===== src/rtl/rv32_axil_lsu.sv =====
// rv32_axil_lsu: load/store unit bridging MEM-stage requests onto an AXI-Lite
// master for IO space. One transaction outstanding at a time.
//
// Ports:
//   aclk, areset_n (sync, active-low), flush (discard in-flight response)
//   req_*   : request channel (we, byte addr, size, unsigned, right-aligned wdata)
//   rsp_*   : response channel (extended rdata, err 00 ok/01 misalign/10 bus/11 timeout)
//   m_axil_*: AXI-Lite master (AW, W, B, AR, R)
//   dbg_state: current FSM state encoding
//
// Handshake rule for every valid/ready pair here: a transfer happens on a
// rising edge where valid & ready are both high; a valid, once raised, stays
// high with stable payload until that transfer.
module rv32_axil_lsu #(
    parameter int unsigned ADDR_WIDTH     = 32,
    parameter int unsigned DATA_WIDTH     = 32,
    parameter int unsigned TIMEOUT_CYCLES = 256
) (
    input  logic                    aclk,
    input  logic                    areset_n,
    input  logic                    flush,
    input  logic                    req_valid,
    output logic                    req_ready,
    input  logic                    req_we,
    input  logic [ADDR_WIDTH-1:0]   req_addr,
    input  logic [1:0]              req_size,
    input  logic                    req_unsigned,
    input  logic [DATA_WIDTH-1:0]   req_wdata,
    output logic                    rsp_valid,
    input  logic                    rsp_ready,
    output logic [DATA_WIDTH-1:0]   rsp_rdata,
    output logic [1:0]              rsp_err,
    output logic [ADDR_WIDTH-1:0]   m_axil_awaddr,
    output logic [2:0]              m_axil_awprot,
    output logic                    m_axil_awvalid,
    input  logic                    m_axil_awready,
    output logic [DATA_WIDTH-1:0]   m_axil_wdata,
    output logic [DATA_WIDTH/8-1:0] m_axil_wstrb,
    output logic                    m_axil_wvalid,
    input  logic                    m_axil_wready,
    input  logic [1:0]              m_axil_bresp,
    input  logic                    m_axil_bvalid,
    output logic                    m_axil_bready,
    output logic [ADDR_WIDTH-1:0]   m_axil_araddr,
    output logic [2:0]              m_axil_arprot,
    output logic                    m_axil_arvalid,
    input  logic                    m_axil_arready,
    input  logic [DATA_WIDTH-1:0]   m_axil_rdata,
    input  logic [1:0]              m_axil_rresp,
    input  logic                    m_axil_rvalid,
    output logic                    m_axil_rready,
    output logic [2:0]              dbg_state
);
    localparam int unsigned STRB_W = DATA_WIDTH / 8;
    localparam int unsigned OFF_W  = $clog2(STRB_W);

    typedef enum logic [2:0] {
        IDLE = 3'd0, WADDR = 3'd1, WRESP = 3'd2, RADDR = 3'd3,
        RDATA = 3'd4, RSP = 3'd5, DRAIN = 3'd6
    } state_t;

    state_t state, state_n, drain_st, drain_st_n, eff_st, bus_next;
    logic aw_done, aw_done_n, w_done, w_done_n;
    logic tx_pend, tx_pend_n, flushed, flushed_n;
    logic [31:0] tmo_cnt, tmo_cnt_n;
    logic we_q, uns_q;
    logic [1:0] size_q;
    logic [OFF_W-1:0] off_q;
    logic accept, misalign, bus_done, rsp_load;
    logic [1:0] bus_resp, rsp_err_n;
    logic [DATA_WIDTH-1:0] rsp_rdata_n, st_data, ld_shift, ld_mask, ld_ext;
    logic [STRB_W-1:0] st_strb;
    logic ld_sign;
    logic [ADDR_WIDTH-1:0] bus_addr;

    // After a timeout the AXI transaction is still live; drain_st tracks its
    // phase so the channel signals keep their obligations during RSP/DRAIN.
    assign eff_st = (state == DRAIN || (state == RSP && tx_pend)) ? drain_st : state;

    assign req_ready      = areset_n && (state == IDLE) && !flush;
    assign rsp_valid      = (state == RSP);
    assign m_axil_awvalid = (eff_st == WADDR) && !aw_done;
    assign m_axil_wvalid  = (eff_st == WADDR) && !w_done;
    assign m_axil_bready  = (eff_st == WRESP);
    assign m_axil_arvalid = (eff_st == RADDR);
    assign m_axil_rready  = (eff_st == RDATA);
    assign m_axil_awprot  = 3'b000;
    assign m_axil_arprot  = 3'b000;
    assign dbg_state      = state;
    assign accept         = req_valid && req_ready;
    assign bus_addr       = {req_addr[ADDR_WIDTH-1:OFF_W], {OFF_W{1'b0}}};

    // Request decode: alignment, replicated store data, byte strobes.
    always_comb begin
        misalign = 1'b0;
        st_data  = req_wdata;
        st_strb  = STRB_W'(8'hFF);
        case (req_size)
            2'd0: begin
                st_data = {STRB_W{req_wdata[7:0]}};
                st_strb = STRB_W'(8'h01);
            end
            2'd1: begin
                misalign = req_addr[0];
                st_data  = {(STRB_W/2){req_wdata[15:0]}};
                st_strb  = STRB_W'(8'h03);
            end
            2'd2: begin
                misalign = |req_addr[1:0];
                st_data  = {(STRB_W/4){req_wdata[31:0]}};
                st_strb  = STRB_W'(8'h0F);
            end
            default: misalign = (DATA_WIDTH == 32) || (|req_addr[2:0]);
        endcase
    end

    // Load data: lane-steer, truncate to size, then sign or zero extend.
    always_comb begin
        ld_shift = m_axil_rdata >> {off_q, 3'b000};
        case (size_q)
            2'd0:    begin ld_mask = DATA_WIDTH'(8'hFF);         ld_sign = ld_shift[7];  end
            2'd1:    begin ld_mask = DATA_WIDTH'(16'hFFFF);      ld_sign = ld_shift[15]; end
            2'd2:    begin ld_mask = DATA_WIDTH'(32'hFFFF_FFFF); ld_sign = ld_shift[31]; end
            default: begin ld_mask = '1;                         ld_sign = 1'b0;         end
        endcase
        ld_ext = (ld_shift & ld_mask) | ({DATA_WIDTH{ld_sign && !uns_q}} & ~ld_mask);
    end

    always_comb begin
        // Bus-phase progression, shared by live and draining transactions.
        bus_next  = eff_st;
        bus_done  = 1'b0;
        bus_resp  = 2'b00;
        aw_done_n = aw_done;
        w_done_n  = w_done;
        case (eff_st)
            WADDR: begin
                aw_done_n = aw_done || m_axil_awready;
                w_done_n  = w_done || m_axil_wready;
                if (aw_done_n && w_done_n) bus_next = WRESP;
            end
            WRESP: if (m_axil_bvalid) begin bus_done = 1'b1; bus_resp = m_axil_bresp; end
            RADDR: if (m_axil_arready) bus_next = RDATA;
            RDATA: if (m_axil_rvalid) begin bus_done = 1'b1; bus_resp = m_axil_rresp; end
            default: ;
        endcase

        state_n     = state;
        drain_st_n  = drain_st;
        tx_pend_n   = tx_pend;
        flushed_n   = flushed;
        tmo_cnt_n   = tmo_cnt;
        rsp_load    = 1'b0;
        rsp_err_n   = 2'b00;
        rsp_rdata_n = '0;
        case (state)
            IDLE: if (accept) begin
                tmo_cnt_n = '0;
                aw_done_n = 1'b0;
                w_done_n  = 1'b0;
                flushed_n = 1'b0;
                tx_pend_n = 1'b0;
                if (misalign) begin
                    state_n   = RSP;
                    rsp_load  = 1'b1;
                    rsp_err_n = 2'b01;
                end else begin
                    state_n = req_we ? WADDR : RADDR;
                end
            end
            WADDR, WRESP, RADDR, RDATA: begin
                tmo_cnt_n = tmo_cnt + 32'd1;
                if (flush) flushed_n = 1'b1;
                if (bus_done) begin
                    // A bus response beats a coincident timeout.
                    if (flushed || flush) begin
                        state_n = IDLE;
                    end else begin
                        state_n   = RSP;
                        rsp_load  = 1'b1;
                        rsp_err_n = (bus_resp inside {2'b10, 2'b11}) ? 2'b10 : 2'b00;
                        rsp_rdata_n = (we_q || rsp_err_n != 2'b00) ? '0 : ld_ext;
                    end
                end else if (TIMEOUT_CYCLES != 0 && tmo_cnt_n == TIMEOUT_CYCLES) begin
                    tx_pend_n  = 1'b1;
                    drain_st_n = bus_next;
                    if (flushed || flush) begin
                        state_n = DRAIN;
                    end else begin
                        state_n   = RSP;
                        rsp_load  = 1'b1;
                        rsp_err_n = 2'b11;
                    end
                end else begin
                    state_n = bus_next;
                end
            end
            RSP: begin
                if (tx_pend) begin
                    drain_st_n = bus_next;
                    if (bus_done) tx_pend_n = 1'b0;
                end
                if (flush || rsp_ready) state_n = tx_pend_n ? DRAIN : IDLE;
            end
            DRAIN: begin
                drain_st_n = bus_next;
                if (bus_done) begin
                    tx_pend_n = 1'b0;
                    state_n   = IDLE;
                end
            end
            default: state_n = IDLE;
        endcase
    end

    always_ff @(posedge aclk) begin
        if (!areset_n) begin
            state         <= IDLE;
            drain_st      <= IDLE;
            aw_done       <= 1'b0;
            w_done        <= 1'b0;
            tx_pend       <= 1'b0;
            flushed       <= 1'b0;
            tmo_cnt       <= '0;
            we_q          <= 1'b0;
            uns_q         <= 1'b0;
            size_q        <= 2'd0;
            off_q         <= '0;
            m_axil_awaddr <= '0;
            m_axil_araddr <= '0;
            m_axil_wdata  <= '0;
            m_axil_wstrb  <= '0;
            rsp_rdata     <= '0;
            rsp_err       <= 2'b00;
        end else begin
            state    <= state_n;
            drain_st <= drain_st_n;
            aw_done  <= aw_done_n;
            w_done   <= w_done_n;
            tx_pend  <= tx_pend_n;
            flushed  <= flushed_n;
            tmo_cnt  <= tmo_cnt_n;
            if (accept && !misalign) begin
                we_q   <= req_we;
                uns_q  <= req_unsigned;
                size_q <= req_size;
                off_q  <= req_addr[OFF_W-1:0];
                if (req_we) begin
                    m_axil_awaddr <= bus_addr;
                    m_axil_wdata  <= st_data;
                    m_axil_wstrb  <= st_strb << req_addr[OFF_W-1:0];
                end else begin
                    m_axil_araddr <= bus_addr;
                end
            end
            if (rsp_load) begin
                rsp_rdata <= rsp_rdata_n;
                rsp_err   <= rsp_err_n;
            end
        end
    end
endmodule

===== config.mk =====
export PLATFORM = asap7
export DESIGN_NAME = rv32_axil_lsu
export DESIGN_NICKNAME = d
export VERILOG_FILES = /design/src/rtl/rv32_axil_lsu.sv
export SDC_FILE = /design/constraint.sdc
export NUM_CORES = 1
export LEC_CHECK = 0
export BUFFER_PORTS_ARGS = -buffer_cell BUFx4_ASAP7_75t_R
export CAP_MARGIN = 20
export CORE_AREA = 1 1 17.4 17.6
export CORNER = WC
export DETAILED_ROUTE_END_ITERATION = 7
export DIE_AREA = 0 0 18.4 18.6
export MAX_ROUTING_LAYER = M5
export PLACE_DENSITY = 0.84
export SLEW_MARGIN = 0
export SYNTH_ARGS = -nofsm -noshare
export SYNTH_HDL_FRONTEND = slang
export SYNTH_SLANG_ARGS = --single-unit

===== constraint.sdc =====
# times in ps, capacitances in fF
create_clock -name aclk -period 970 [get_ports aclk]
set_clock_uncertainty 5 [all_clocks]
set_input_delay 194 -clock aclk [delete_from_list [all_inputs] [get_ports aclk]]
set_output_delay 194 -clock aclk [all_outputs]
set_load 2 [all_outputs]

==> results.cfg, run 1 <==
[setup_path]
cpPeakStageDelay_ps = 118
worstPathMaxFanout = 25
crit-reg2reg-launch = tmo_cnt[0]$_SDFFE_PN0P_
cp-start-kind = flip-flop
slowest_stage = OR3x1
cp_cell_sequence = OR4x1 -> OR3x1 -> NOR2x1 -> XNOR2x2 -> OR5x1 -> OR3x1 -> OA21x2 -> OA21x2 -> AO32x1
worstPathRequired_ps = 1082
r2r-end = rsp_rdata[15]$_SDFFE_PN0P_
critPathKind = reg2reg
path_buf_inv = 0
r2r_slack_ps = 141
crit_family = simple AND/OR/NAND/NOR gates
crit_arrival_ps = 942
reg2reg_depth = 9
endpoint_kind = flip-flop

[hold_path]
min_from = drain_st[2]$_SDFFE_PN0P_
min_to = drain_st[2]$_SDFFE_PN0P_
hold_path_depth = 1
hp-class = reg2reg

[layout]
drive_gt1_frac = 0.479
final_cells = 1479
num-nets-final = 1458
stdcell_area_sq_um = 169
antenna_cells = 0
syn_to_final_growth_pct = 14.0
utilization = 0.628

[yosys]
syn_inst = 1283
synth_area_leaders = DFFHQNx1 35%, OA211x2 10%, BUFx2 9.6%
async_flop_share = 0
ys_seq_area_frac = 0.350
synth-seq-cells = 178
yosysTopAreaCell = DFFHQNx1
ys.flop_type = DFFHQNx1
synth.cells.most_frequent = 195 x BUFx2, 178 x DFFHQNx1, 166 x INVx1
yosysTopAreaCellShare = 0.350
synth_area_sq_um = 148
synth.distinct_cells = 31
yosysMostFrequentCell = BUFx2
ys_warn_count = 1
syn_avg_cell_area_sq_um = 0.116

[sta]
slew_violations = 0
tightest_slew_ps = 270
finalHoldViolCount = 0
tns_ps = 0
rsz0062_at_grt = false
clock.fmax_ghz = 1.21
period_share = 0.855
holdWs_ps = 88.3
setup_violations = 0
worst_slack_ps = 141
slew_headroom = 0.158
fin_crit_ps = 829

[outcome]
outcome = finished, final reports clean

[clock_tree]
cts_setup_buffers = 0
clk_latency_ps = 128
cts.path.max_buffers = 2
root_buffer = BUFx4
ctsResizeCount = 0
cts_buffers = 17
cts_hold_buf = 0
cts-htree-levels = 4
clock_sinks = 178
cts_tree = done
clk_pin_slew_ps = 27

[floorplanning]
io-pin-count = 264
die_x_um = 18.4
die_y_um = 18.6
start_util = 0.551
core.rowCount = 61
dieArea_sq_um = 342
coreArea_sq_um = 269

[drt]
drtAntennaViolNets = 0
wirelength_m2_um = 1160
viasPerCell = 7.37
drt_iter0_markers = 302
vias = 10900
drt_first_pass_iters = 5
wl_per_cell_um = 2.16
drc = 0
wl_um = 3200
top_layer = M5
wl_m4_um = 403
route.m3.wl_um = 1480

[placed_design]
dp_hpwl_um = 2350
portBuffers = 251
gp_congestion = 0.623
place_ws_ps = 153
place_area_sq_um = 162
dp.cells = 1447

[power]
peakVddDrop_v = 0.00163
powerDensity_nw_per_um2 = 3060
cellLeakagePower_nw = 2600
p_total_mw = 0.517

[grt]
grt_max_degree = 94
track_usage = 0.145
grt_pass1_vias = 10100
grt-ovfl-total = 0
grt_pass1_wl_um = 5000

[job]
max_cap_violations = 0
state kept, by name (all words and copies together) (netlist names), 3 cells and up:
register / flops
m_axil_awaddr: 30
m_axil_araddr: 30
tmo_cnt: 32
m_axil_wstrb: 4
m_axil_wdata: 32
rsp_rdata: 32
dbg_state: 3
drain_st: 3
how the worst max path moves through the flow:
stage,start,endpoint,slack [ps],cells past startpoint
global placement,tmo_cnt[0]$_SDFFE_PN0P_,rsp_rdata[13]$_SDFFE_PN0P_,163,9
floorplan,tmo_cnt[0]$_SDFFE_PN0P_,rsp_rdata[11]$_SDFFE_PN0P_,241,13
CTS,tmo_cnt[0]$_SDFFE_PN0P_,rsp_rdata[15]$_SDFFE_PN0P_,145,9
global route,dbg_state[2]$_SDFFE_PN0P_,m_axil_arvalid,113,7
finish,tmo_cnt[0]$_SDFFE_PN0P_,rsp_rdata[15]$_SDFFE_PN0P_,141,9
detailed placement,tmo_cnt[0]$_SDFFE_PN0P_,rsp_rdata[15]$_SDFFE_PN0P_,153,9
layout make-up:
type	instances	area, sq um
multi-input cells	715	72.3
flip-flops and latches	178	51.9
inverters	166	7.26
fillers	1398	100
clock inverters	15	4.11
well taps	122	3.56
repair buffers	256	26.1
clock buffers	17	3.37
tie cells	10	0.437
worst register-to-register path, stage delays in order (launching register included):
cell and delay (ps):
DFFHQNx1 107, OR4x1 98, OR3x1 119, NOR2x1 63
XNOR2x2 66, OR5x1 85, OR3x1 56, OA21x2 64
OA21x2 87, AO32x1 70
cell usage in the layout (no fill, tap or decap), types with 3 or more instances in the layout:
cell and n:
AO32x1 28, OA211x2 130, NAND2x1 55, XNOR2x2 8, AND3x1 28, NOR2x1 22
AO22x1 17, BUFx10 16, BUFx4 251, NOR3x1 7, DFFHQNx1 178, OR5x1 5
BUFx5 4, XOR2x2 6, INVx1 166, AOI211x1 3, OR3x1 45, OAI22x1 8
AND2x2 95, AO21x1 89, OR2x2 77, OA21x2 43, OR4x1 15, AOI21x1 9
OAI21x1 13, AND4x1 6, TIELOx1 10, CKINVDCx10 3, CKINVDCx8 4
power by group:
part | switching, mW | internal [mW] | total [mW]
Sequential | 0.00784 | 0.188 | 0.196
Clock | 0.0798 | 0.0686 | 0.149
Combinational | 0.0898 | 0.0804 | 0.172
per-layer routing:
| layer | GRT usage | up-vias |
|---|---|---|
| M7 | - | - |
| M6 | - | 0 |
| M5 | 0.0360 | 0 |
| M4 | 0.0496 | 171 |
| M3 | 0.215 | 765 |
| M2 | 0.244 | 5676 |
| M1 | - | 4287 |
logic make-up (layout without fill, tap and decap cells):
kind of cell / after synthesis / after routing / share of synthesized area
buf+inv: 389 / 454 / 0.162
simple gates: 355 / 355 / 0.216
compound gates: 345 / 345 / 0.255
flops: 178 / 178 / 0.350
xor+xnor: 15 / 15 / 0.0163
other cells: 1 / 10 / 0.000295
Note: power is estimated with default switching activity, not from simulation.
==> inputs of run 2 (changes only) <==
--- a/config.mk
+++ b/config.mk
@@ -13,6 +13,7 @@
 export DIE_AREA = 0 0 18.4 18.6
 export MAX_ROUTING_LAYER = M5
 export PLACE_DENSITY = 0.84
+export REMOVE_ABC_BUFFERS = 1
 export SLEW_MARGIN = 0
 export SYNTH_ARGS = -nofsm -noshare
 export SYNTH_HDL_FRONTEND = slang
==> run 2 against run 1 <==
Against the previous run: first-iteration DRC count up 22%; register-to-register slack got worse by 5 ps; sequential power hardly changed; sequential share of layout area down 0.069 points; flip-flop and latch count is the same; fmax is 0.55% lower; utilization is 0.14 points higher; critical path type unchanged; critical endpoint is now rsp_rdata[23]$_SDFFE_PN0P_; largest cell class unchanged.
==> results.cfg, run 2 (same netlist as run 1, synthesis figures left out) <==
[drt]
drt_first_pass_iters = 4
wl_um = 3220
wl_per_cell_um = 2.17
drtAntennaViolNets = 0
vias = 10900
drc = 0
viasPerCell = 7.38
drt_iter0_markers = 368

[sta]
clock.fmax_ghz = 1.20
setup_violations = 0
slew_violations = 0
holdWs_ps = 85.9
slew_headroom = 0.137
fin_crit_ps = 834
tightest_slew_ps = 276
rsz0062_at_grt = false
finalHoldViolCount = 0
tns_ps = 0
period_share = 0.860

[clock_tree]
root_buffer = BUFx4
clk_latency_ps = 127
clk_pin_slew_ps = 28
clock_sinks = 178
cts_setup_buffers = 0
ctsResizeCount = 0
cts_buffers = 17
cts-htree-levels = 4
cts.path.max_buffers = 2
cts_hold_buf = 0
cts_tree = done

[placed_design]
portBuffers = 251
dp_hpwl_um = 2320
gp_congestion = 0.632

[power]
peakVddDrop_v = 0.00180
powerDensity_nw_per_um2 = 3080
cellLeakagePower_nw = 2610

[layout]
largestRegisters = m_axil_wdata: 32 flops, rsp_rdata: 32 flops, tmo_cnt: 32 flops
layout_commonest_cell = BUFx4
drive_gt1_frac = 0.481
layout_common_cells = 251 x BUFx4, 178 x DFFHQNx1, 166 x INVx1
fill_cells = 1395
antenna_cells = 0
num-nets-final = 1462
syn_to_final_growth_pct = 14.2

[job]
max_cap_violations = 0

[grt]
track_usage = 0.144
grt-ovfl-total = 0
grt_use_m2 = 0.256
grtUsagem3 = 0.214
grt_util_m4 = 0.0303
grt_pass1_wl_um = 5020
top_usage_layer = M2
grt_pass1_vias = 9880
grt_max_degree = 76

[setup_path]
crit_arrival_ps = 945
endpoint_kind = flip-flop
worstPathMaxFanout = 25
worstPathRequired_ps = 1081
cp-start-kind = flip-flop
critPathKind = reg2reg

[hold_path]
hp-class = reg2reg

[floorplanning]
io-pin-count = 264
start_util = 0.551
coreArea_sq_um = 269
die_y_um = 18.6
dieArea_sq_um = 342
die_x_um = 18.4
core.rowCount = 61

[outcome]
outcome = finished, final reports clean
## run 2: changes by cell type in the layout (fill, tap and decap cells not counted), sizes merged
cell / change
BUF: +4
CKINVDC: -1
INV: +1
## run 2: critical path: stages (launching register included)
cell and delay [ps]:
DFFHQNx1 108, OR4x1 96, OR3x1 117, NOR2x1 59, XNOR2x2 66, OR5x1 88, OR3x1 56, OA21x2 64
OA21x2 88, AO32x1 64
## run 2: power by group
part / switching, mW / internal, mW / total, mW
registers: 0.00708 / 0.188 / 0.196
logic: 0.0903 / 0.0803 / 0.173
clock network: 0.0831 / 0.0699 / 0.153
total: 0.180 / 0.338 / 0.521
## run 2: cell type report
| class | count | area [sq um] | area share |
|---|---|---|---|
| clock buffer | 17 | 3.37 | 0.0199 |
| clock inverter | 15 | 4.14 | 0.0244 |
| inverter | 166 | 7.26 | 0.0428 |
| multi-input combinational | 715 | 72.3 | 0.427 |
| sequential | 178 | 51.9 | 0.306 |
| tap | 122 | 3.56 | 0.0210 |
| tie | 10 | 0.437 | 0.00258 |
| timing repair buffer | 260 | 26.5 | 0.156 |
## run 2: layer usage
| layer | vias up | wire, um |
|---|---|---|
| M4 | 183 | 346 |
| M2 | 5744 | 1180 |
| M5 | 0 | 200 |
| M6 | 0 | 0 |
| M1 | 4296 | - |
| M7 | - | 0 |
| M3 | 723 | 1490 |
## run 2: path summary, 6_finish.rpt
kind                                                    to                      from  cells past startpoint  slack, ps
worst max-delay path            rsp_rdata[23]$_SDFFE_PN0P_   tmo_cnt[0]$_SDFFE_PN0P_                      9        136
worst max register to register  rsp_rdata[23]$_SDFFE_PN0P_   tmo_cnt[0]$_SDFFE_PN0P_                      9        136
worst min register to register    drain_st[2]$_SDFFE_PN0P_  drain_st[2]$_SDFFE_PN0P_                      1         86
worst min-delay path              drain_st[2]$_SDFFE_PN0P_  drain_st[2]$_SDFFE_PN0P_                      1         86
## run 2: metrics by stage
step           cell area (sq um)  std cells  total power [mW]  utilization  worst slack, ps
4_1_cts                      169       1483             0.522        0.629              144
3_5_place_dp                 162       1451             0.374        0.601              153
3_3_place_gp                 162       1451             0.373        0.601              163
5_1_grt                      169       1483             0.536        0.629              115
2_1_floorplan                132       1069             0.329            -              201
6_report                     169       1483             0.521        0.629              136
==> inputs of run 3 (changes only) <==
--- a/config.mk
+++ b/config.mk
@@ -7,14 +7,17 @@
 export LEC_CHECK = 0
 export BUFFER_PORTS_ARGS = -buffer_cell BUFx4_ASAP7_75t_R
 export CAP_MARGIN = 20
-export CORE_AREA = 1 1 17.4 17.6
+export CELL_PAD_IN_SITES_DETAIL_PLACEMENT = 1
+export CELL_PAD_IN_SITES_GLOBAL_PLACEMENT = 1
+export CORE_AREA = 1 1 19.1 19.3
 export CORNER = WC
 export DETAILED_ROUTE_END_ITERATION = 7
-export DIE_AREA = 0 0 18.4 18.6
+export DIE_AREA = 0 0 20.1 20.3
 export MAX_ROUTING_LAYER = M5
-export PLACE_DENSITY = 0.84
+export PLACE_DENSITY = 0.9
 export REMOVE_ABC_BUFFERS = 1
 export SLEW_MARGIN = 0
 export SYNTH_ARGS = -nofsm -noshare
 export SYNTH_HDL_FRONTEND = slang
 export SYNTH_SLANG_ARGS = --single-unit
+export TNS_END_PERCENT = 20
==> constraint.sdc (replaced) <==
# times in ps, capacitances in fF
create_clock -name aclk -period 1020 [get_ports aclk]
set_clock_uncertainty 5 [all_clocks]
set_input_delay 204 -clock aclk [delete_from_list [all_inputs] [get_ports aclk]]
set_output_delay 204 -clock aclk [all_outputs]
set_load 2 [all_outputs]
==> run 3 against run 2 <==
Against the previous run: setup slack improved by 45 ps; largest power group unchanged; worst hold slack better by 0.11 ps; flip-flop and latch count unchanged; critical endpoint is now m_axil_arvalid.
==> results.cfg, run 3 (same netlist as run 1, synthesis figures left out) <==
[sta]
slew_violations = 0
tightest_slew_ps = 283
period_share = 0.822
finalHoldViolCount = 0
rsz0062_at_grt = false
tns_ps = 0
setup_violations = 0
clock.fmax_ghz = 1.19
fin_crit_ps = 839
slew_headroom = 0.116

[floorplanning]
die_y_um = 20.3
io-pin-count = 264
die_x_um = 20.1
coreArea_sq_um = 326
start_util = 0.455
core.rowCount = 67
dieArea_sq_um = 408

[grt]
track_usage = 0.138
grt_pass1_wl_um = 5600
grt_max_degree = 69
grt_pass1_vias = 10500
grt-ovfl-total = 0

[clock_tree]
cts_tree = done
cts.path.max_buffers = 2
root_buffer = BUFx4
cts_buffers = 17
clock_sinks = 178
clk_pin_slew_ps = 26
cts-htree-levels = 4
ctsResizeCount = 0
cts_setup_buffers = 0
clk_latency_ps = 129
cts_hold_buf = 0

[setup_path]
crit_family = buffers and inverters
crit_arrival_ps = 630
worstPathRequired_ps = 811
crit-reg2reg-launch = tmo_cnt[0]$_SDFFE_PN0P_
cp_cell_sequence = INVx1 -> AND3x1 -> OA21x2 -> AO21x1 -> AOI21x1 -> AND2x2 -> BUFx4
worstPathMaxFanout = 13
slowest_stage = DFFHQNx1
path_buf_inv = 2
cp-start-kind = flip-flop
cpPeakStageDelay_ps = 114
crit_start = dbg_state[2]$_SDFFE_PN0P_
critPathKind = reg2out
endpoint_kind = output pin

[drt]
drt_first_pass_iters = 4
wl_um = 3620
route.m3.wl_um = 1760
vias = 11000
wl_m4_um = 267
wl_per_cell_um = 2.42
wirelength_m2_um = 1340
drc = 0
drt_iter0_markers = 274
drtAntennaViolNets = 0
viasPerCell = 7.38

[layout]
final_cells = 1492
utilization = 0.515
num-nets-final = 1459
syn_to_final_growth_pct = 13.2
drive_gt1_frac = 0.479
largestRegisters = m_axil_wdata: 32 flops, rsp_rdata: 32 flops, tmo_cnt: 32 flops
layout_common_cells = 251 x BUFx4, 178 x DFFHQNx1, 166 x INVx1
layout_commonest_cell = BUFx4
antenna_cells = 0

[placed_design]
portBuffers = 251
gp_congestion = 0.603
dp.cells = 1460
dp_hpwl_um = 2590

[job]
max_cap_violations = 0

[power]
powerDensity_nw_per_um2 = 2900
peakVddDrop_v = 0.00154
cellLeakagePower_nw = 2590

[outcome]
outcome = finished, final reports clean

[hold_path]
hp-class = reg2reg
min_from = drain_st[2]$_SDFFE_PN0P_
==> run 3: changes by cell type in the layout (fill, tap and decap cells not counted), moves of 2 or more <==
cell          previous run  this run
BUFx4f                   0         3
BUFx5                    5         3
CKINVDCx10               2         0
CKINVDCx5p33             0         2
CKINVDCx6p67             0         2
CKINVDCx8                5         0
CKINVDCx9p33             2         0
INVx3                    0         2
==> run 3: final timing paths <==
path | cells after the start | slack, ps | end
worst max register to register | 9 | 182 | rsp_rdata[30]$_SDFFE_PN0P_
worst max-delay path | 7 | 181 | m_axil_arvalid
worst min register to register | 1 | 86 | drain_st[2]$_SDFFE_PN0P_
worst min-delay path | 1 | 86 | drain_st[2]$_SDFFE_PN0P_
==> run 3: final cells by class <==
type                    count  area [sq um]
tie cells                  10         0.437
well taps                 134          3.91
clock inverters            10          1.92
fillers                  2255           158
inverters                 166          7.26
clock buffers              22          3.99
flip-flops and latches    178          51.9
multi-input cells         715          72.3
repair buffers            257          26.2
==> run 3: per-stage QoR <==
step           cell area [sq um]  hold slack [ps]  power [mW]  setup slack [ps]
2_1_floorplan                132             81.8       0.313               241
3_3_place_gp                 162             85.6       0.357               208
3_5_place_dp                 162             86.1       0.358               200
4_1_cts                      168             86.7       0.488               176
5_1_grt                      168             90.7       0.502               153
6_report                     168             86.0       0.487               181
==> run 3: report_power, final <==
part / internal [mW] / total (mW) / switching [mW]
Combinational: 0.0765 / 0.167 / 0.0881
Sequential: 0.179 / 0.187 / 0.00775
Clock: 0.0676 / 0.133 / 0.0652
Total: 0.323 / 0.487 / 0.161
==> run 3: layer usage <==
layer	vias up	track usage	share of wire
M7	-	-	0
M6	0	-	0
M5	0	0.0445	0.070
M4	202	0.0256	0.074
M3	586	0.221	0.49
M2	5932	0.226	0.37
M1	4290	-	-
